This design was run with a modified .lib file in place of the original IHP SG13G2 PDK's. Gate delays, capacitances and power were changed (see the excerpt below), so these are not the results of the original IHP SG13G2. The PDK's .lef, .gds and wire RC files are unchanged.

**src/rtl/mem_pkg.sv**
```systemverilog
// Shared types and widths for the memory stage.
// Pure declarations: no logic, no latency.
// Used by mem_access_unit and its testbench.
package mem_pkg;

    localparam int WORD_W     = 16;
    localparam int REG_ADDR_W = 4;

    typedef enum logic [1:0] {
        IDLE = 2'd0,
        BUSY = 2'd1,
        DONE = 2'd2
    } mem_state_t;

endpackage

```
**src/rtl/mem_wait_counter.sv**
```systemverilog
// Counts BUSY cycles spent waiting on the data memory.
// One cycle per count. tc is combinational and is high when this enabled cycle brings the count to MAX_WAIT.
// clear has priority over enable. No backpressure.
module mem_wait_counter #(
    parameter int MAX_WAIT = 15
) (
    input  logic clk,
    input  logic rst,
    input  logic clear,
    input  logic enable,
    output logic tc
);

    logic [7:0] count;

    // Wait-cycle counter, held at zero outside an outstanding access
    always_ff @(posedge clk or posedge rst) begin
        if (rst) begin
            count <= 8'd0;
        end else if (clear) begin
            count <= 8'd0;
        end else if (enable) begin
            count <= count + 8'd1;
        end
    end

    // The count before this cycle's increment is MAX_WAIT-1, so this enabled
    // cycle is the MAX_WAIT-th BUSY cycle without an answer.
    assign tc = enable && (count == 8'(MAX_WAIT - 1));

endmodule

```
**src/rtl/mem_access_unit.sv**
```systemverilog
// Memory stage: issues a single-cycle req to a variable-latency data memory and freezes upstream until it answers.
// Latency: a memory answer k cycles after req gives k+1 stall cycles. A non-memory op passes through combinationally.
// Timeout after MAX_WAIT BUSY cycles. Define MEM_ALIGN_CHECK_EN to reject odd addresses.
module mem_access_unit
    import mem_pkg::*;
#(
    parameter int MAX_WAIT = 15
) (
    input  logic                  clk,
    input  logic                  rst,
    input  logic                  MEM_MemRead,
    input  logic                  MEM_MemWrite,
    input  logic [WORD_W-1:0]     MEM_addr,
    input  logic [WORD_W-1:0]     MEM_store_data,
    input  logic                  MEM_Reg_Write,
    input  logic [REG_ADDR_W-1:0] MEM_dst_reg,
    output logic                  dmem_req,
    output logic                  dmem_we,
    output logic [WORD_W-1:0]     dmem_addr,
    output logic [WORD_W-1:0]     dmem_wdata,
    input  logic [WORD_W-1:0]     dmem_rdata,
    input  logic                  dmem_valid,
    output logic                  mem_stall,
    output logic                  out_Reg_Write,
    output logic [REG_ADDR_W-1:0] out_dst_reg,
    output logic [WORD_W-1:0]     out_Write_data,
    output logic [WORD_W-1:0]     out_Read_data,
    output logic                  mem_err
);

    mem_state_t        state;
    logic              we_q;
    logic [WORD_W-1:0] addr_q;
    logic [WORD_W-1:0] wdata_q;
    logic [WORD_W-1:0] rdata_q;
    logic              mem_op;
    logic              misaligned;
    logic              issue;
    logic              wait_tc;

    assign mem_op = MEM_MemRead | MEM_MemWrite;

`ifdef MEM_ALIGN_CHECK_EN
    assign misaligned = mem_op & MEM_addr[0];
`else
    assign misaligned = 1'b0;
`endif

    // The request goes out in the same cycle the op is seen in IDLE. It is gated
    // by rst so that nothing leaves the block while reset is held.
    assign issue = (state == IDLE) & mem_op & ~misaligned & ~rst;

    mem_wait_counter #(
        .MAX_WAIT (MAX_WAIT)
    ) u_wait_counter (
        .clk    (clk),
        .rst    (rst),
        .clear  (state != BUSY),
        .enable (state == BUSY),
        .tc     (wait_tc)
    );

    // Access sequencing: capture the request, wait for valid or timeout, then present once
    always_ff @(posedge clk or posedge rst) begin
        if (rst) begin
            state   <= IDLE;
            we_q    <= 1'b0;
            addr_q  <= '0;
            wdata_q <= '0;
            rdata_q <= '0;
            mem_err <= 1'b0;
        end else begin
            case (state)
                IDLE: begin
                    if (misaligned) begin
                        mem_err <= 1'b1;
                    end
                    if (issue) begin
                        we_q    <= MEM_MemWrite;
                        addr_q  <= MEM_addr;
                        wdata_q <= MEM_store_data;
                        state   <= BUSY;
                    end
                end
                BUSY: begin
                    if (dmem_valid) begin
                        if (!we_q) begin
                            rdata_q <= dmem_rdata;
                        end
                        state <= DONE;
                    end else if (wait_tc) begin
                        mem_err <= 1'b1;
                        rdata_q <= '0;
                        state   <= DONE;
                    end
                end
                DONE: begin
                    // The frozen instruction is presented this cycle. The next one is taken in IDLE.
                    state <= IDLE;
                end
                default: begin
                    state <= IDLE;
                end
            endcase
        end
    end

    // Memory port: live fields on the issue cycle, captured fields afterwards
    always_comb begin
        dmem_req   = issue;
        dmem_we    = (state == IDLE) ? MEM_MemWrite   : we_q;
        dmem_addr  = (state == IDLE) ? MEM_addr       : addr_q;
        dmem_wdata = (state == IDLE) ? MEM_store_data : wdata_q;
    end

    // MEM/WB fields. A bubble is inserted on every stalled or rejected cycle.
    always_comb begin
        mem_stall      = issue | (state == BUSY);
        out_Reg_Write  = ((state == IDLE) & ~mem_op & ~rst) |
                         ((state == DONE) & MEM_Reg_Write);
        out_dst_reg    = MEM_dst_reg;
        out_Write_data = MEM_addr;
        out_Read_data  = (state == DONE) ? rdata_q : '0;
    end

endmodule

```
**config.mk**
```make
export PLATFORM = ihp-sg13g2
export DESIGN_NAME = mem_access_unit
export DESIGN_NICKNAME = d
export VERILOG_FILES = /design/src/rtl/mem_pkg.sv /design/src/rtl/mem_wait_counter.sv /design/src/rtl/mem_access_unit.sv
export SDC_FILE = /design/constraint.sdc
export NUM_CORES = 1
export LEC_CHECK = 0
export CORE_MARGIN = 20
export CORE_UTILIZATION = 48
export DETAILED_ROUTE_END_ITERATION = 10
export DONT_BUFFER_PORTS = 1
export GPL_ROUTABILITY_DRIVEN = 0
export LIB_FILES = /design/modified/sg13g2_stdcell_typ_1p20V_25C.lib
export PLACE_DENSITY_LB_ADDON = 0.25
export SYNTH_ARGS = -nofsm -noshare
export SYNTH_HDL_FRONTEND = slang
export SYNTH_SLANG_ARGS = --single-unit
```
**constraint.sdc**
```tcl
create_clock -name clk -period 1.2 [get_ports clk]
set_clock_uncertainty 0.2 [all_clocks]
set_input_delay 0.06 -clock clk [delete_from_list [all_inputs] [get_ports clk]]
set_output_delay 0.06 -clock clk [all_outputs]
set_load 0.005 [all_outputs]
```
**ihp-sg13g2_excerpts/config.mk**
```make
# From ihp-sg13g2/config.mk (excerpt)
# The design's config.mk overrides what is set with ?=.
export DONT_USE_CELLS += \
sg13g2_lgcp_1 \
sg13g2_sighold \
sg13g2_slgcp_1 \
sg13g2_dfrbp_2
export IO_PLACER_V ?= Metal2
export IO_PLACER_H ?= Metal3
export CORE_MARGIN ?= 17.5
export PLACE_DENSITY ?= 0.65
export MIN_ROUTING_LAYER    ?= Metal2
export MAX_ROUTING_LAYER    ?= Metal5
```
**ihp-sg13g2_excerpts/tech.lef**
```lef
# From ihp-sg13g2/lef/sg13g2_tech.lef (excerpt)
LAYER Metal1
  TYPE ROUTING ;
  DIRECTION HORIZONTAL ;
  PITCH 0.42 ;
  WIDTH 0.16 ;
END Metal1
LAYER Metal2
  TYPE ROUTING ;
  DIRECTION VERTICAL ;
  PITCH 0.48 ;
  WIDTH 0.20 ;
END Metal2
LAYER Metal3
  TYPE ROUTING ;
  DIRECTION HORIZONTAL ;
  PITCH 0.42 ;
  WIDTH 0.20 ;
END Metal3
LAYER Metal4
  TYPE ROUTING ;
  DIRECTION VERTICAL ;
  PITCH 0.48 ;
  WIDTH 0.20 ;
END Metal4
LAYER Metal5
  TYPE ROUTING ;
  DIRECTION HORIZONTAL ;
  PITCH 0.42 ;
  WIDTH 0.20 ;
END Metal5
# From ihp-sg13g2/lef/sg13g2_stdcell.lef (excerpt)
SITE CoreSite
  CLASS CORE ;
  SIZE 0.48 BY 3.78 ;
END CoreSite
```
**ihp-sg13g2_excerpts/setRC.tcl**
```tcl
# From ihp-sg13g2/setRC.tcl (excerpt)
# Resistance in kohm and capacitance in pF, per um of wire. Final timing uses extracted values instead.
set_layer_rc -layer Metal2 -resistance 2.53519E-03 -capacitance 1.69121E-04
set_layer_rc -layer Metal3 -resistance 1.54329E-03 -capacitance 1.82832E-04
set_layer_rc -layer Metal4 -resistance 6.31424E-04 -capacitance 1.66454E-04
set_layer_rc -layer Metal5 -resistance 6.84051E-04 -capacitance 8.57431E-05
set_wire_rc -signal -resistance 2.07259E-03 -capacitance 1.73072E-04
set_wire_rc -clock -resistance 2.48603E-03 -capacitance 1.44812E-04
```
**ihp-sg13g2_excerpts/modified/cells.lib**
```liberty
/* modified .lib: these are not the original PDK's values */
/* Excerpt of the modified library that the flow read. It holds, for a selection of cell families,
   the type with the most total area after synthesis of the first run. It also covers part of the
   worst setup path after layout of the first run. Some of that path's arcs have their delay table,
   with only the index points near the path's slews and loads. Of an arc's conditions, only those
   that set its delay on the path are kept. Further tables are examples, with their first few index
   points only. Other cells, attributes and tables are omitted. */
/* /design/modified/sg13g2_stdcell_typ_1p20V_25C.lib (modified) */
library (sg13g2_stdcell_typ_1p20V_25C) {
  delay_model : table_lookup;
  capacitive_load_unit (1,pf);
  leakage_power_unit : "1pW";
  time_unit : "1ns";
  voltage_unit : "1V";
  nom_voltage : 1.2;
  power_lut_template (POWER_7x7ds1) {
    variable_1 : input_transition_time;
    variable_2 : total_output_net_capacitance;
  }
  lu_table_template (TIMING_DELAY_7x7ds1) {
    variable_1 : input_net_transition;
    variable_2 : total_output_net_capacitance;
  }
  power_lut_template (passive_POWER_7x1ds1) {
    variable_1 : input_transition_time;
  }
  cell (sg13g2_a21oi_1) {
    area : 9.072;
    pin (Y) {
      direction : "output";
      function : "!((A1*A2)+B1)";
      max_capacitance : 0.3;
      timing () {
        related_pin : "B1";
        timing_sense : negative_unate;
        timing_type : combinational;
        when : "(A1 * !A2)";
        cell_fall (TIMING_DELAY_7x7ds1) {
          index_1 ("0.0186, 0.0966, 0.174");
          index_2 ("0.001, 0.0234, 0.039");
          values ( \
            "0.0151375, 0.0505601, 0.0741744", \
            "0.029953, 0.0819556, 0.107632", \
            "0.0378368, 0.105413, 0.135515" \
          );
        }
      }
    }
    pin (A1) {
      direction : "input";
      capacitance : 0.0036167;
    }
    pin (A2) {
      direction : "input";
      capacitance : 0.00365939;
    }
    pin (B1) {
      direction : "input";
      capacitance : 0.00345395;
    }
  }
  cell (sg13g2_a22oi_1) {
    area : 10.8486;
    cell_leakage_power : 206.909;
    pin (Y) {
      direction : "output";
      function : "!((A1*A2)+(B1*B2))";
      max_capacitance : 0.3;
    }
    pin (A1) {
      direction : "input";
      capacitance : 0.00372433;
    }
    pin (A2) {
      direction : "input";
      capacitance : 0.00371483;
    }
    pin (B1) {
      direction : "input";
      capacitance : 0.00364544;
    }
    pin (B2) {
      direction : "input";
      capacitance : 0.00361847;
    }
  }
  cell (sg13g2_and2_1) {
    area : 9.072;
    cell_leakage_power : 206.415;
    pin (X) {
      direction : "output";
      function : "(A*B)";
      max_capacitance : 0.3;
      timing () {
        related_pin : "A";
        timing_sense : positive_unate;
        timing_type : combinational;
        cell_rise (TIMING_DELAY_7x7ds1) {
          index_1 ("0.0186, 0.0966");
          index_2 ("0.001, 0.0234");
          values ( \
            "0.0556899, 0.113469", \
            "0.0827292, 0.141326" \
          );
        }
      }
    }
    pin (A) {
      direction : "input";
      capacitance : 0.00223745;
    }
    pin (B) {
      direction : "input";
      capacitance : 0.00223179;
    }
  }
  cell (sg13g2_buf_1) {
    area : 7.2576;
    cell_leakage_power : 179.817;
    pin (X) {
      direction : "output";
      function : "A";
      max_capacitance : 0.3;
      internal_power () {
        related_pin : "A";
        rise_power (POWER_7x7ds1) {
          index_1 ("0.0186, 0.0966, 0.174");
          index_2 ("0.001, 0.0234, 0.039");
          values ( \
            "0.005943, 0.0063694, 0.00635845", \
            "0.00566077, 0.00601027, 0.00609015", \
            "0.00570028, 0.00595667, 0.00596564" \
          );
        }
      }
    }
    pin (A) {
      direction : "input";
      capacitance : 0.00262553;
    }
  }
  cell (sg13g2_dfrbpq_1) {
    area : 48.9888;
    cell_leakage_power : 745.353;
    pin (Q) {
      direction : "output";
      function : "IQ";
      max_capacitance : 0.3;
    }
    pin (CLK) {
      direction : "input";
      capacitance : 0.00285277;
      internal_power () {
        rise_power (passive_POWER_7x1ds1) {
          index_1 ("0.0186, 0.0966, 0.174");
          values ( \
            "0.012041, 0.0116199, 0.0116487" \
          );
        }
      }
    }
    pin (D) {
      direction : "input";
      capacitance : 0.00146221;
    }
    pin (RESET_B) {
      direction : "input";
      capacitance : 0.00523926;
    }
    ff (IQ,IQN) {
      clear : "RESET_B'";
      clocked_on : "CLK";
      next_state : "D";
    }
  }
  cell (sg13g2_dfrbpq_2) {
    area : 50.8032;
    pin (Q) {
      direction : "output";
      function : "IQ";
      max_capacitance : 0.6;
      timing () {
        related_pin : "CLK";
        timing_sense : non_unate;
        timing_type : rising_edge;
        cell_fall (TIMING_DELAY_7x7ds1) {
          index_1 ("0.0186, 0.0966");
          index_2 ("0.001, 0.0468");
          values ( \
            "0.136773, 0.187919", \
            "0.167586, 0.218673" \
          );
        }
      }
    }
    pin (CLK) {
      direction : "input";
      capacitance : 0.00286243;
    }
    pin (D) {
      direction : "input";
      capacitance : 0.00146598;
    }
    pin (RESET_B) {
      direction : "input";
      capacitance : 0.00528464;
    }
    ff (IQ,IQN) {
      clear : "RESET_B'";
      clocked_on : "CLK";
      next_state : "D";
    }
  }
  cell (sg13g2_dlygate4sd3_1) {
    area : 16.3296;
    pin (X) {
      direction : "output";
      function : "A";
      max_capacitance : 0.3;
      timing () {
        related_pin : "A";
        timing_sense : positive_unate;
        timing_type : combinational;
        cell_fall (TIMING_DELAY_7x7ds1) {
          index_1 ("0.0186, 0.0966, 0.174");
          index_2 ("0.001, 0.0234, 0.039");
          values ( \
            "0.276376, 0.33653, 0.366925", \
            "0.309598, 0.369733, 0.39973", \
            "0.337428, 0.397612, 0.428057" \
          );
        }
      }
    }
    pin (A) {
      direction : "input";
      capacitance : 0.00174203;
    }
  }
  cell (sg13g2_inv_1) {
    area : 5.4432;
    cell_leakage_power : 110.256;
    pin (Y) {
      direction : "output";
      function : "!(A)";
      max_capacitance : 0.3;
      timing () {
        related_pin : "A";
        timing_sense : negative_unate;
        timing_type : combinational;
        cell_rise (TIMING_DELAY_7x7ds1) {
          index_1 ("0.0186, 0.0966");
          index_2 ("0.001, 0.0234");
          values ( \
            "0.0121332, 0.0500892", \
            "0.0235017, 0.0751536" \
          );
        }
      }
    }
    pin (A) {
      direction : "input";
      capacitance : 0.0031542;
    }
  }
  cell (sg13g2_mux2_1) {
    area : 18.144;
    cell_leakage_power : 566.58;
    pin (X) {
      direction : "output";
      function : "(!S*A0)+(S*A1)";
      max_capacitance : 0.3;
      timing () {
        related_pin : "A0";
        timing_sense : positive_unate;
        timing_type : combinational;
        cell_rise (TIMING_DELAY_7x7ds1) {
          index_1 ("0.0186, 0.0966");
          index_2 ("0.001, 0.0234");
          values ( \
            "0.0451022, 0.0854183", \
            "0.0653764, 0.105882" \
          );
        }
      }
      internal_power () {
        related_pin : "S";
        rise_power (POWER_7x7ds1) {
          index_1 ("0.0186, 0.0966, 0.174");
          index_2 ("0.001, 0.0234, 0.039");
          values ( \
            "0.0174274, 0.0181582, 0.018211", \
            "0.017252, 0.0179457, 0.0180578", \
            "0.0171921, 0.0177499, 0.0178682" \
          );
        }
      }
    }
    pin (A0) {
      direction : "input";
      capacitance : 0.00272494;
    }
    pin (A1) {
      direction : "input";
      capacitance : 0.00282692;
    }
    pin (S) {
      direction : "input";
      capacitance : 0.0049493;
    }
  }
  cell (sg13g2_nand2_1) {
    area : 7.2576;
    cell_leakage_power : 156.804;
    pin (Y) {
      direction : "output";
      function : "!(A*B)";
      max_capacitance : 0.3;
      timing () {
        related_pin : "A";
        timing_sense : negative_unate;
        timing_type : combinational;
        cell_rise (TIMING_DELAY_7x7ds1) {
          index_1 ("0.0186, 0.0966");
          index_2 ("0.001, 0.0234");
          values ( \
            "0.0147667, 0.0564592", \
            "0.0284086, 0.0841834" \
          );
        }
      }
    }
    pin (A) {
      direction : "input";
      capacitance : 0.00288593;
    }
    pin (B) {
      direction : "input";
      capacitance : 0.00297812;
    }
  }
  cell (sg13g2_nor2_1) {
    area : 7.2576;
    cell_leakage_power : 174.969;
    pin (Y) {
      direction : "output";
      function : "!(A+B)";
      max_capacitance : 0.3;
    }
    pin (A) {
      direction : "input";
      capacitance : 0.003588;
    }
    pin (B) {
      direction : "input";
      capacitance : 0.00344449;
    }
  }
  cell (sg13g2_nor2_2) {
    area : 10.8864;
    pin (Y) {
      direction : "output";
      function : "!(A+B)";
      max_capacitance : 0.3;
      timing () {
        related_pin : "B";
        timing_sense : negative_unate;
        timing_type : combinational;
        cell_rise (TIMING_DELAY_7x7ds1) {
          index_1 ("0.0186, 0.0966");
          index_2 ("0.001, 0.0234");
          values ( \
            "0.0155304, 0.0496586", \
            "0.0257925, 0.066621" \
          );
        }
      }
    }
    pin (A) {
      direction : "input";
      capacitance : 0.00684792;
    }
    pin (B) {
      direction : "input";
      capacitance : 0.0066131;
    }
  }
  cell (sg13g2_nor4_1) {
    area : 10.8864;
    pin (Y) {
      direction : "output";
      function : "!(A+B+C+D)";
      max_capacitance : 0.3;
      timing () {
        related_pin : "A";
        timing_sense : negative_unate;
        timing_type : combinational;
        cell_rise (TIMING_DELAY_7x7ds1) {
          index_1 ("0.0186, 0.0966");
          index_2 ("0.001, 0.0234, 0.039");
          values ( \
            "0.057935, 0.191301, 0.282985", \
            "0.0705805, 0.204337, 0.296252" \
          );
        }
      }
    }
    pin (A) {
      direction : "input";
      capacitance : 0.00352436;
    }
    pin (B) {
      direction : "input";
      capacitance : 0.00354354;
    }
    pin (C) {
      direction : "input";
      capacitance : 0.00350735;
    }
    pin (D) {
      direction : "input";
      capacitance : 0.00334246;
    }
  }
  cell (sg13g2_o21ai_1) {
    area : 9.072;
    cell_leakage_power : 174.763;
    pin (Y) {
      direction : "output";
      function : "!((A1+A2)*B1)";
      max_capacitance : 0.3;
      timing () {
        related_pin : "A1";
        timing_sense : negative_unate;
        timing_type : combinational;
        cell_rise (TIMING_DELAY_7x7ds1) {
          index_1 ("0.0186, 0.0966, 0.174");
          index_2 ("0.001, 0.0234");
          values ( \
            "0.0441154, 0.147594", \
            "0.0629299, 0.168981", \
            "0.0751634, 0.187285" \
          );
        }
      }
    }
    pin (A1) {
      direction : "input";
      capacitance : 0.003911;
    }
    pin (A2) {
      direction : "input";
      capacitance : 0.0038751;
    }
    pin (B1) {
      direction : "input";
      capacitance : 0.00372317;
    }
  }
  cell (sg13g2_or4_1) {
    area : 14.5152;
    cell_leakage_power : 228.361;
    pin (X) {
      direction : "output";
      function : "(A+B+C+D)";
      max_capacitance : 0.3;
      timing () {
        related_pin : "A";
        timing_sense : positive_unate;
        timing_type : combinational;
        cell_rise (TIMING_DELAY_7x7ds1) {
          index_1 ("0.0186, 0.0966");
          index_2 ("0.001, 0.0234");
          values ( \
            "0.0466095, 0.0946618", \
            "0.0763347, 0.124281" \
          );
        }
      }
    }
    pin (A) {
      direction : "input";
      capacitance : 0.00225143;
    }
    pin (B) {
      direction : "input";
      capacitance : 0.00217252;
    }
    pin (C) {
      direction : "input";
      capacitance : 0.00214402;
    }
    pin (D) {
      direction : "input";
      capacitance : 0.00207259;
    }
  }
  cell (sg13g2_xor2_1) {
    area : 14.5152;
    cell_leakage_power : 306.796;
    pin (X) {
      direction : "output";
      function : "(A^B)";
      max_capacitance : 0.3;
      timing () {
        related_pin : "A";
        timing_sense : non_unate;
        timing_type : combinational;
        cell_rise (TIMING_DELAY_7x7ds1) {
          index_1 ("0.0186, 0.0966");
          index_2 ("0.001, 0.0234, 0.039");
          values ( \
            "0.0510918, 0.16588, 0.244499", \
            "0.0759855, 0.194677, 0.273551" \
          );
        }
      }
    }
    pin (A) {
      direction : "input";
      capacitance : 0.00586018;
    }
    pin (B) {
      direction : "input";
      capacitance : 0.00523832;
    }
  }
}
```
# results with the modified .lib
# After elaboration in Yosys (flattened, before gate mapping)
# Cells that the tools add are included.
[totals]
register_bits = 60
inputBits = 58
out_inout_bits = 73
word_cells = 47
[op_classes]
add_sub_neg = 1
n_eq_ne = 7
mux = 13
bitwise = 11
reduce_logical = 8
[ops]
columns = ["cell", "n"]
rows = [
  ["$mux 16", 6],
  ["$mux 8", 2],
  ["$add 8x1->8 const B", 1],
  ["$eq 8x4->1 const B", 1],
  ["$mux 2", 3],
  ["$reduce_and 3->1", 2],
  ["$and 1x1->1", 5],
  ["$ne 2x2->1 const B", 2],
  ["$pmux 2 s2", 1],
  ["$reduce_and 2->1", 2],
  ["$reduce_bool 2->1", 2],
  ["$ne 3x3->1 const B", 1],
  ["$not 1->1", 3],
  ["$or 1x1->1", 3],
  ["$eq 2x1->1 const B", 1],
  ["$eq 2x2->1 const B", 1],
  ["$logic_not 2->1", 1],
  ["$ne 2x1->1 const B", 1],
  ["$logic_and 1x1->1", 1],
  ["$mux 1", 1],
]

# Depth between registers and ports, before layout
# Gate-level depths: netlist of the first run.
[depth]
ltp_word = 5
mapped_depth = 6
mapped_depth_nobuf = 4

# Cells and area by module
# Synthesis of the first run repeated with hierarchy kept, for this count alone.
[hier_totals]
hier_cells = 259
hier_area_um2 = 5504.9
[by_module_without_submodules]
columns = ["mod", "n_inst", "cells_per_inst", "area_per_inst_um2", "seq_area_each_um2"]
rows = [
  ["mem_access_unit", 1, 217, 4770.1, 2547.4],
  ["mem_wait_counter", 1, 42, 734.8, 391.9],
]

# Worst setup path after synthesis of the first run
# No wires, ideal clock.
[synth_path]
kind = "register to register"
startpoint = "register state[1]"
endpoint = "register rdata_q[0]"
setup_time_ps = 97
arrival_ps = 603
setup_slack_ps = 300
path_stages_with_launch = 6
n_path_buf = 1
period_less_slack_ps = 900
path_cell_list = "dfrbpq_1 -> nand2b_1 -> or4_1 -> nor3_2 -> buf_8 -> o21ai_1"
[synth_via]
elab_chain_cells = 4
[synth_rtl]
columns = ["element", "line", "source"]
rows = [
  ["start: declaration", "mem_access_unit.sv:31", "mem_state_t state;"],
  ["start signal: assignment", "mem_access_unit.sv:66", "state <= IDLE;"],
  ["start signal: assignment", "mem_access_unit.sv:82", "state <= BUSY;"],
  ["start signal: assignment", "mem_access_unit.sv:90", "state <= DONE;"],
  ["$eq 2x1->1 *", "mem_access_unit.sv:59, mem_access_unit.sv:73", ""],
  ["$logic_and 1x1->1", "mem_wait_counter.sv:29", "assign tc = enable && (count == 8'(MAX_WAIT - 1));"],
  ["$reduce_bool 2->1 (no line)", "--", ""],
  ["$reduce_and 3->1 (no line) *", "--", ""],
  ["end signal: assignment", "mem_access_unit.sv:88", "rdata_q <= dmem_rdata;"],
  ["end: declaration", "mem_access_unit.sv:35", "logic [WORD_W-1:0] rdata_q;"],
]
# Every way passes the cells marked *; elsewhere a longest branch is shown, timed or not.
# A chain may end at the register's enable or synchronous reset.

# Worst setup path after layout of the first run
[layout_path]
startpoint = "register state[1]"
endpoint = "output out_Reg_Write"
[layout_via]
elab_chain_cells = 4
word_cells_on_any_way = 6
[layout_rtl]
columns = ["element", "line", "source"]
rows = [
  ["$logic_not 2->1", "mem_access_unit.sv:119", "out_Reg_Write = ((state == IDLE) & ~mem_op & ~rst) |"],
  ["$and 1x1->1 (2 in a row)", "mem_access_unit.sv:119", ""],
  ["$or 1x1->1 *", "mem_access_unit.sv:119", ""],
  ["end: declaration", "mem_access_unit.sv:24", "output logic out_Reg_Write,"],
]
# Marked as above.

# The excerpt's cells in the synthesized netlist of the first run
[synth_cell_usage]
columns = ["cell_type", "n", "area_um2"]
rows = [
  ["dfrbpq_1", 60, 2939.3],
  ["mux2_1", 65, 1179.4],
  ["buf_1", 28, 203.2],
  ["a22oi_1", 17, 184.4],
  ["o21ai_1", 19, 172.4],
  ["and2_1", 16, 145.2],
  ["nand2_1", 20, 145.2],
  ["nor2_1", 10, 72.6],
  ["xor2_1", 5, 72.6],
  ["inv_1", 4, 21.8],
  ["a21oi_1", 2, 18.1],
  ["or4_1", 1, 14.5],
  ["nor2_2", 1, 10.9],
  ["nor4_1", 1, 10.9],
  ["types not in the excerpt (11)", 22, 234.1],
  ["total", 271, 5424.4],
]

# Cell delays on the worst setup path of the routed design of the first run
# Extracted parasitics: loads include the wires, and delays are computed at the effective capacitance, not at the whole load.
[layout_path_start]
kind = "register to output"
launch_clk_at_ns = 0.2606
[layout_path_arcs]
columns = ["cell_type", "arc", "edges", "input_wire_delay_ns", "input_slew_ns", "load_cap_pF", "arc_delay_ns"]
rows = [
  ["dfrbpq_2", "CLK -> Q", "rise -> fall", 0.0000, 0.0224, 0.0268, 0.1669],
  ["nor4_1", "A -> Y", "fall -> rise", 0.0002, 0.0439, 0.0046, 0.0836],
  ["a21oi_1", "B1 -> Y", "rise -> fall", 0.0000, 0.0695, 0.0042, 0.0314],
  ["dlygate4sd3_1", "A -> X", "fall -> fall", 0.0000, 0.0301, 0.0135, 0.3147],
  ["nor2_2", "B -> Y", "fall -> rise", 0.0003, 0.0532, 0.0084, 0.0324],
]
[layout_capture]
arrival_ns = 0.8902
required_time_ns = 0.9400
setup_slack_ns = 0.0498

# results with the modified .lib
==> impl_results.md, run 1 <==
* Status: finished with violations
* Failing checks: max-fanout violations
* Port-buffer cells at 0
* Final period util at ~96%
* CP endpoint kind: output pin
* Clock root cell: buf_4
* CP bufs+invs at 1
* Delay-heaviest family, CP: buffers and inverters
* Hold slack at 0.004917 ns
* Post-layout min period at 1.150 ns
* Mapped cell area at 5425 sq um
* Worst hold path class: in -> reg
* Unrepaired setup endpoints after global routing: true
* # Max-Cap Violations at 0
* Remaining DRCs at 0
* 1st-pass router iterations at 4
* Worst path max stage delay at 0.31 ns
* Seq/Total Area, Yosys at a little over half
* Final net count at around 450
* Core Util, Final at between 60 and 70%
* Largest net degree at the start of global routing at 17
* CP Max Fanout at 6
* Total congestion overflow at 0
* Wl on Metal2 at roughly 6900 um
* Setup crit start kind: flip-flop
* Worst setup margin at 0.04983 ns
* Final Hold Viols at 0
* Clock power share at 22.2%
* Count of different cell masters after synthesis at 25
* Diode count at 0
* CP max stage cell: dlygate4sd3_1
* # rows at 27
* Yosys warns at 1
* Seq pwr share at around 50%
* Clock sink count at 60
* Fmax achieved at 869.4 MHz
* Starting density of the core at 50.11%
* Die ar. at ~21000 sq um
* Post-Synthesis Cells at 271
* Syn_nets at 329
* Final Setup Violations at 0
* Ports at between 100 and 150
* Reg-to-reg setup timing slack at about 0.070 ns
* Worst Tran Pin Value at 0.1826 ns
* Antenna violations before repair at 0
* Metal3 Wirelength at about 5500 um
* Setup CP Type: reg -> out
* Gate power share at between 20% and 30%
* Area Overhead vs Synth at 38.46%
* Via/cell ratio at 6.028
* Final ANT Viol Nets at 0
* Number of max-slew violations in the final report at 0
* Horiz. Die Dim at 146.3 um
* Longest Clk Path Bufs at 2
* Clk slew on worst S/H paths at 0.02 ns
* Max-fanout violation count at 1
* Sum Neg Setup Slack at 0 ns
* Cts bufs inserted at 17
* First-pass GRT wire length at approximately 19000 um
* Crit-path cells: nor4_1 -> a21oi_1 -> dlygate4sd3_1 -> nor2_2
* Routed length per placed instance at 32.27 um
* CTS H-Tree Depth at 4
* Core area at between 10000 and 15000 sq um
* #FFs+latches synth at 60
* Clk Latency, worst-skew pair at 0.26 ns
* Dpl cells at around 270
* Lkg Pwr at around 630 nW
* Arrival @ worst endpoint at slightly below 0.9 ns
* Vias in the first global route at around 2500
* Switching share of power at 18.67%
* Global Route Usage Sum at between 8 and 9%
* Metal4 WL post-DR at about 370 um
* Die Span Y at around 150 um
* Net Sw Power at 1.413 mW
* CTS tree: done
* Post-route insts no fill at 395
* Vias at roughly 2400
* Routed WL at between 10000 and 15000 um
* Tap cells at 0
* Pwr/cell area at a little over 1000 nW/um^2
* Pre-CTS setup slack at 0.1952 ns
* Internal cell power at 6.151 mW
* Ratio of cells with drive above 1 in the final layout at 8.861%
* Crit path required time at 0.94 ns
* Initial drt markers at 157
* Post-DP HPWL at 8043 um
* Maximum vdd drop at ~6.2 mV
* Max-Slew Margin vs Limit at a little over 90%
* Avg Inst Size Synth at 20.02 sq um
==> cell families (layout without fill, tap and decap cells) <==
kind of cell              Yosys count  count (layout)  share of synthesized area (%)
muxes                              65              65                          21.74
and+or+nand+nor                    63              63                          9.968
DFF                                60              60                          54.19
buffers and inverters              39             163                          5.586
AOI/OAI and AO/OA                  38              38                          6.912
xor gates and xnor gates            6               6                          1.606
==> worst paths after layout <==
path | start | end | depth (start not counted)
worst max register to register | state[0] | state[0] | 5
worst min-delay path | MEM_addr[13] | addr_q[13] | 2
worst min register to register | wdata_q[5] | wdata_q[5] | 1
min in group asynchronous | rst | rdata_q[14] | 2
worst max-delay path | state[1] | out_Reg_Write | 4
max in group asynchronous | rst | addr_q[10] | 5
==> registers in the layout (all words and copies together) (netlist names) <==
name                  flops
we_q                      1
wdata_q                  16
addr_q                   16
u_wait_counter.count      8
state                     2
rdata_q                  16
mem_err                   1
==> repair_timing <==
item,CTS,global route
setup endpoints to repair,0,34
setup buffers,0,2
hold buffers,94,6
hold endpoints to repair,139,6
resized for setup,0,5
==> layer usage <==
layer / share of wire (%) / global-route usage (%) / vias up
Metal1: - / - / 1222
Metal2: 54 / 21.23 / 1104
Metal3: 43 / 12.09 / 55
Metal4: 2.9 / 0.1724 / 0
Metal5: 0 / 0 / -
==> cells in the final DEF (no fill, tap or decap), types with 2 or more instances in the layout <==
cell type      instances
a21oi_1                2
a22oi_1               17
and2_1                16
buf_1                 29
buf_2                 12
buf_4                  2
buf_8                 16
dfrbpq_1              59
dlygate4sd3_1        100
inv_1                  4
mux2_1                65
nand2_1               20
nand2b_1               4
nand3_1                3
nor2_1                 8
nor2_2                 3
nor2b_1                2
o21ai_1               19
xor2_1                 5
==> area by class of cell <==
class | count | area (sq um)
clock buffers | 21 | 428.2
fillers | 445 | 3315
inverters | 4 | 21.77
multi-input cells | 172 | 2190
flip-flops and latches | 60 | 2941
repair buffers | 138 | 1931
==> cells in the mapped netlist, drive strengths merged <==
library cell | count | area share, %
xnor2 | 1 | 0.27
nor4 | 1 | 0.20
nor2b | 2 | 0.33
nor2 | 11 | 1.5
buf | 35 | 5.2
mux2 | 65 | 22
and2 | 16 | 2.7
nand3 | 3 | 0.50
nand2b | 4 | 0.67
xor2 | 5 | 1.3
a21oi | 2 | 0.33
or4 | 1 | 0.27
o21ai | 19 | 3.2
a22oi | 17 | 3.4
and4 | 1 | 0.27
or2 | 1 | 0.17
nand2 | 20 | 2.7
dfrbpq | 60 | 54
nor3 | 2 | 0.47
nand4 | 1 | 0.20
inv | 4 | 0.40
==> power groups by stage <==
stage	Sequential, mW	Clock (mW)	Combinational, mW
floorplan	3.83	0	1.46
global route	3.94	1.79	2.12
global placement	3.89	0	1.67
detailed placement	3.90	0	1.69
finish	3.90	1.68	1.99
CTS	3.88	1.71	1.95
==> stage by stage <==
stage | power (mW) | area, sq um
floorplan | 5.294 | 5425
global placement | 5.561 | 5416
detailed placement | 5.591 | 5423
CTS | 7.547 | 7386
global route | 7.852 | 7512
finish | 7.564 | 7512
(Power assumes the default switching activity.)
==> run 2: changes to the inputs <==
--- a/config.mk
+++ b/config.mk
@@ -11,7 +11,7 @@
 export DONT_BUFFER_PORTS = 1
 export GPL_ROUTABILITY_DRIVEN = 0
 export LIB_FILES = /design/modified/sg13g2_stdcell_typ_1p20V_25C.lib
-export PLACE_DENSITY_LB_ADDON = 0.25
+export PLACE_DENSITY = 0.73
 export SYNTH_ARGS = -nofsm -noshare
 export SYNTH_HDL_FRONTEND = slang
 export SYNTH_SLANG_ARGS = --single-unit
# results with the modified .lib
==> run 2 against run 1 <==
Effect of this change:
- the flow still finishes with violations (max-fanout violations)
- cell area is 0.46% lower
- total power is 2.2% higher
- via count is 2.3% higher
- global-route usage is 0.46 points higher
- cell count is 0.51% lower
- fmax is 1.3% lower
- combinational power is 7% higher
- utilization is 0.32 points lower
- die area stayed put
- largest power group unchanged
==> impl_results.md, run 2 (synthesis results as in run 1) <==
* Status: finished with violations
* Failing checks: max-fanout violations
* Clock sink count at 60 (unchanged)
* Final Hold Viols at 0 (unchanged)
* Crit path required time at 0.94 ns (about the same)
* Multi-input gate area at 2192 sq um (about the same)
* Reg2reg start: we_q
* Commonest non-fill, non-tap cell in the layout: dlygate4sd3_1
* CP max stage cell: dlygate4sd3_1
* Starting density of the core at 50.11% (unchanged)
* Routed WL at 13450 um (+5.6%)
* Metal3 Wirelength at 6048 um (+10%)
* Area Overhead vs Synth at 37.83%
* Diode count at 0 (unchanged)
* Worst hold path class: in -> reg
* Total congestion overflow at 0 (unchanged)
* Fmax achieved at 858.3 MHz (-1.3%)
* CP endpoint kind: output pin
* Wl on Metal2 at 7196 um (+4.4%)
* R2R cell count at 6 (+1)
* Global Route Usage Sum at 8.545% (+0.46 points)
* Metal4 WL post-DR at 208 um (-44%)
* CP Max Fanout at 6 (unchanged)
* Max-fanout violation count at 1 (unchanged)
* Reg-to-reg endpoint: rdata_q[2]
* Horiz. Die Dim at 146.3 um (unchanged)
* Max-Slew Margin vs Limit at 92.74% (about the same)
* Ratio of cells with drive above 1 in the final layout at 9.415% (+0.55 points)
* CTS tree: done
* Worst Tran Pin Value at 0.1820 ns (-0.0006306 ns)
* Initial drt markers at 109 (-31%)
* Vias in the first global route at 2633 (+3.7%)
* Routed length per placed instance at 34.23 um (+6.1%)
* Via/cell ratio at 6.196 (+2.8%)
* Reg-to-reg setup timing slack at 0.05 ns (-0.02 ns)
* Sum Neg Setup Slack at 0 ns (unchanged)
* CTS H-Tree Depth at 4 (unchanged)
* Number of max-slew violations in the final report at 0 (unchanged)
* Dpl cell area at 5479 sq um (+1.0%)
* Filler cells at 433 (-2.7%)
* Tap cells at 0 (unchanged)
* Final period util at 97.09% (+1.2 points)
* Post-route insts no fill at 393 (-0.51%)
* Clk Latency, worst-skew pair at 0.26 ns (about the same)
* Final ANT Viol Nets at 0 (unchanged)
* Hold slack at 0.01103 ns (+0.006116 ns)
* # Max-Cap Violations at 0 (unchanged)
* Final Setup Violations at 0 (unchanged)
* # rows at 27 (unchanged)
* Crit-path cells: nor4_1 -> a21oi_1 -> dlygate4sd3_1 -> nor2_1
* Most frequent cells in the layout: 93 x dlygate4sd3_1, 65 x mux2_1, 58 x dfrbpq_1
* Lkg Pwr at 645.7 nW (+1.7%)
* 1st-pass router iterations at 4 (unchanged)
* CP startpoint: state[1]
* Clk slew on worst S/H paths at 0.02 ns (about the same)
* Maximum vdd drop at 8.301 mV (+34%)
* Arrival @ worst endpoint at 0.91 ns (+0.02 ns)
* Vias at 2435 (+2.3%)
* Die ar. at 21410 sq um (unchanged)
* Worst setup path end: out_Reg_Write
* Dpl cells at 277 (+1.8%)
* Setup crit start kind: flip-flop
* Cts bufs inserted at 17 (unchanged)
* Reg area at 2943 sq um (about the same)
* Post-DP HPWL at 8274 um (+2.9%)
* Port-buffer cells at 0 (unchanged)
* Remaining DRCs at 0 (unchanged)
* Pwr/cell area at 1034 nW/um^2 (+2.7%)
* Core area at 10830 sq um (unchanged)
* Ports at 131 (unchanged)
* Final net count at 449 (-0.44%)
* Worst path max stage delay at 0.29 ns (-0.02 ns)
* Post-layout min period at 1.165 ns (+0.01494 ns)
* Antenna violations before repair at 0 (unchanged)
* Regs by FF count: addr_q (16), rdata_q (16), wdata_q (16)
* Hold path depth at 2 (unchanged)
* Unrepaired setup endpoints after global routing: false
* Design area at 7477 sq um (-0.46%)
* First-pass GRT wire length at 19790 um (+5.1%)
* Die Span Y at 146.3 um (unchanged)
* Clock root cell: buf_4
* Longest Clk Path Bufs at 2 (unchanged)
* Largest net degree at the start of global routing at 17 (unchanged)
* Setup CP Type: reg -> out
## run 2: how the worst min path moves through the flow
stage	slack, ns	from	endpoint
after floorplan	-0.06	MEM_addr[15]	addr_q[15]
after global placement	-0.08	MEM_dst_reg[3]	out_dst_reg[3]
after detailed placement	-0.08	MEM_dst_reg[3]	out_dst_reg[3]
after CTS	0.004	MEM_addr[14]	addr_q[14]
after global routing	0.004	MEM_addr[5]	addr_q[5]
final	0.01	MEM_addr[1]	addr_q[1]
## run 2: routing by layer
metal | part of all wire (%) | global-route usage (%)
Metal5 | 0 | 0
Metal4 | 1.5 | 0.06466
Metal3 | 45 | 13.26
Metal2 | 53 | 21.92
## run 2: cell type report
| type | count | area share, % |
|---|---|---|
| inverters | 4 | 0.2912 |
| repair buffers | 136 | 25.31 |
| flip-flops and latches | 60 | 39.36 |
| clock buffers | 21 | 5.727 |
| multi-input cells | 172 | 29.31 |
## run 2: where the power goes
| part | total (mW) | internal (mW) | switching [mW] |
|---|---|---|---|
| clock network | 1.70 | 1.10 | 0.595 |
| logic | 2.13 | 1.47 | 0.655 |
| registers | 3.91 | 3.68 | 0.228 |
## run 2: worst max-delay path: cells and delay by family, from the launching register on
kind	cells	cell delay [ns]
flops	1	0.17
compound gates	1	0.03
buf+inv	1	0.29
simple gates	2	0.15
## run 2: through the flow
| stage | worst slack [ns] | power, mW | util [%] |
|---|---|---|---|
| floorplan | 0.1604 | 5.294 | - |
| CTS | 0.01122 | 7.683 | 68.71 |
| global route | 0.004198 | 7.997 | 69.06 |
| finish | 0.03489 | 7.731 | 69.06 |
| detailed placement | 0.1693 | 5.619 | 50.61 |
| global placement | 0.2103 | 5.577 | 50.54 |
## run 2: timing repair
item,4_1_cts,5_1_grt
endpoints found under the setup margin,9,11
endpoints found under the hold margin,135,0
cloned,0,0
pin swaps,0,1
hold buffers,93,0
resized for setup,4,7
setup buffers,0,2
==> run 3: changes to the inputs <==
--- a/config.mk
+++ b/config.mk
@@ -5,7 +5,7 @@
 export SDC_FILE = /design/constraint.sdc
 export NUM_CORES = 1
 export LEC_CHECK = 0
-export CORE_MARGIN = 20
+export CORE_MARGIN = 17
 export CORE_UTILIZATION = 48
 export DETAILED_ROUTE_END_ITERATION = 10
 export DONT_BUFFER_PORTS = 1
# results with the modified .lib
==> run 3 against run 2 <==
Effect of this change:
- the run still ends with max-fanout violations unresolved
- clock power about the same
- setup slack improved by 0.0095 ns
- cell area increased by 1.1%
- non-clock buffer count increased by 3
- utilization rose by 1.1 points
- sequential power is essentially flat
- first-iteration DRC count grew 11%
- fmax is 0.82% higher
- highest routed layer unchanged
- via count down 0.99%
- register-to-register slack gained 0.02 ns
- critical path type unchanged
- critical endpoint unchanged
- critical path depth stayed put
==> impl_results.md, run 3 (synthesis results as in run 1) <==
* Clk Latency, worst-skew pair at 0.26 ns (about the same)
* Die ar. at 19690 sq um (-8.0%)
* Number of max-slew violations in the final report at 0 (unchanged)
* CTS H-Tree Depth at 4 (unchanged)
* Commonest non-fill, non-tap cell in the layout: dlygate4sd3_1
* Post-layout min period at 1.156 ns (-0.009508 ns)
* Final period util at 96.30% (-0.79 points)
* Via/cell ratio at 6.088 (-1.7%)
* Number of setup buffers added after CTS at 0 (unchanged)
* Largest net degree at the start of global routing at 17 (unchanged)
* Tap cells at 0 (unchanged)
* Worst hold path class: in -> reg
* Ports at 131 (unchanged)
* # rows at 27 (unchanged)
* Die Span Y at 140.3 um (-4.1%)
* Max-Slew Margin vs Limit at 92.90% (+0.15 points)
* Crit path required time at 0.94 ns (about the same)
* Vias in the first global route at 2532 (-3.8%)
* CP Max Fanout at 6 (unchanged)
* Clock root cell: buf_4
* Worst path max stage delay at 0.29 ns (about the same)
* Final net count at 452 (+0.67%)
* Pwr/cell area at 1005 nW/um^2 (-2.8%)
* Final ANT Viol Nets at 0 (unchanged)
* Global Route Usage Sum at 8.999% (+0.45 points)
* Remaining DRCs at 0 (unchanged)
* Regs by FF count: addr_q (16), rdata_q (16), wdata_q (16)
* First-pass GRT wire length at 19130 um (-3.3%)
* Antenna violations before repair at 0 (unchanged)
* Setup crit start kind: flip-flop
* Cts bufs inserted at 17 (unchanged)
* Clock sink count at 60 (unchanged)
* Status: finished with violations
* Starting density of the core at 50.34% (+0.23 points)
* Diode count at 0 (unchanged)
* # Max-Cap Violations at 0 (unchanged)
* Routed WL at 12900 um (-4.1%)
* CTS tree: done
* Final Setup Violations at 0 (unchanged)
* Port-buffer cells at 0 (unchanged)
* Core area at 10780 sq um (-0.45%)
* Horiz. Die Dim at 140.3 um (-4.1%)
* 1st-pass router iterations at 4 (unchanged)
* Failing checks: max-fanout violations
* Area Overhead vs Synth at 39.33%
* Initial drt markers at 121 (+11%)
* Fmax achieved at 865.3 MHz (+0.82%)
* Maximum vdd drop at 10.07 mV (+21%)
* Post-DP HPWL at 7533 um (-8.9%)
* Worst Tran Pin Value at 0.1781 ns (-0.003845 ns)
* CP max stage cell: dlygate4sd3_1
* Setup CP Type: reg -> out
* Longest Clk Path Bufs at 2 (unchanged)
* Arrival @ worst endpoint at 0.90 ns (about the same)
* Crit-path cells: nor4_1 -> a21oi_1 -> dlygate4sd3_1 -> nor2_1
* Clk slew on worst S/H paths at 0.02 ns (about the same)
* Core Util, Final at 70.13% (+1.1 points)
* Lkg Pwr at 619.6 nW (-4.0%)
* Tot Pwr at 7.597 mW (-1.7%)
* Most frequent cells in the layout: 105 x dlygate4sd3_1, 65 x mux2_1, 59 x dfrbpq_1
* Unrepaired setup endpoints after global routing: true
* Final Hold Viols at 0 (unchanged)
* Ratio of cells with drive above 1 in the final layout at 8.333% (-1.1 points)
* Delay-heaviest family, CP: buffers and inverters
* CP bufs+invs at 1 (unchanged)
* Routed length per placed instance at 32.58 um (-4.8%)
* Max-fanout violation count at 1 (unchanged)
* CP endpoint kind: output pin
* Vias at 2411 (-0.99%)
* Total congestion overflow at 0 (unchanged)
## run 3: metal layers
metal / global-route usage, % / up-vias / part of all wire [%] / routed length (um)
Metal3: 13.71 / 53 / 44 / 5685
Metal4: 0 / 0 / 2.0 / 253
Metal5: 0 / - / 0 / 0
Metal1: - / 1225 / - / -
Metal2: 23.43 / 1133 / 54 / 6962
## run 3: cell type report
cell class                      count  area, sq um
Multi-Input combinational cell    172         2194
Clock buffer                       21        428.2
Timing Repair Buffer              139         1974
Fill cell                         437         3219
Inverter                            4        21.77
Sequential cell                    60         2941
## run 3: power breakdown
group / switching (mW) / internal [mW]
clock: 0.594 / 1.10
sequential: 0.221 / 3.68
combinational: 0.622 / 1.38
total: 1.44 / 6.16
## run 3: what timing repair did
action | CTS | global route
resized for setup | 0 | 7
hold buffers | 101 | 4
hold endpoints to repair | 129 | 4
setup endpoints to repair | 0 | 32
## run 3: final timing paths
path                        startpoint             to  slack [ns]  cells after the start
setup / recovery              state[1]  out_Reg_Write        0.04                      4
hold / removal             MEM_addr[1]      addr_q[1]        0.02                      2
setup reg to reg              state[0]       state[0]        0.07                      5
hold reg to reg             wdata_q[7]     wdata_q[7]        0.03                      1
max in group asynchronous          rst     wdata_q[9]        0.31                      4
min in group asynchronous          rst     rdata_q[4]        0.09                      2
## run 3: per-stage QoR
stage | std cells | worst slack, ns | setup TNS (ns) | instance area [sq um] | hold WS [ns]
floorplan | 271 | 0.1604 | 0 | 5425 | -0.05687
global placement | 270 | 0.2257 | 0 | 5396 | -0.07998
detailed placement | 270 | 0.2029 | 0 | 5396 | -0.07998
CTS | 392 | 0.005262 | 0 | 7474 | -0.02658
global route | 396 | -0.005901 | -0.01113 | 7559 | 0.004857
finish | 396 | 0.04439 | 0 | 7559 | 0.02012
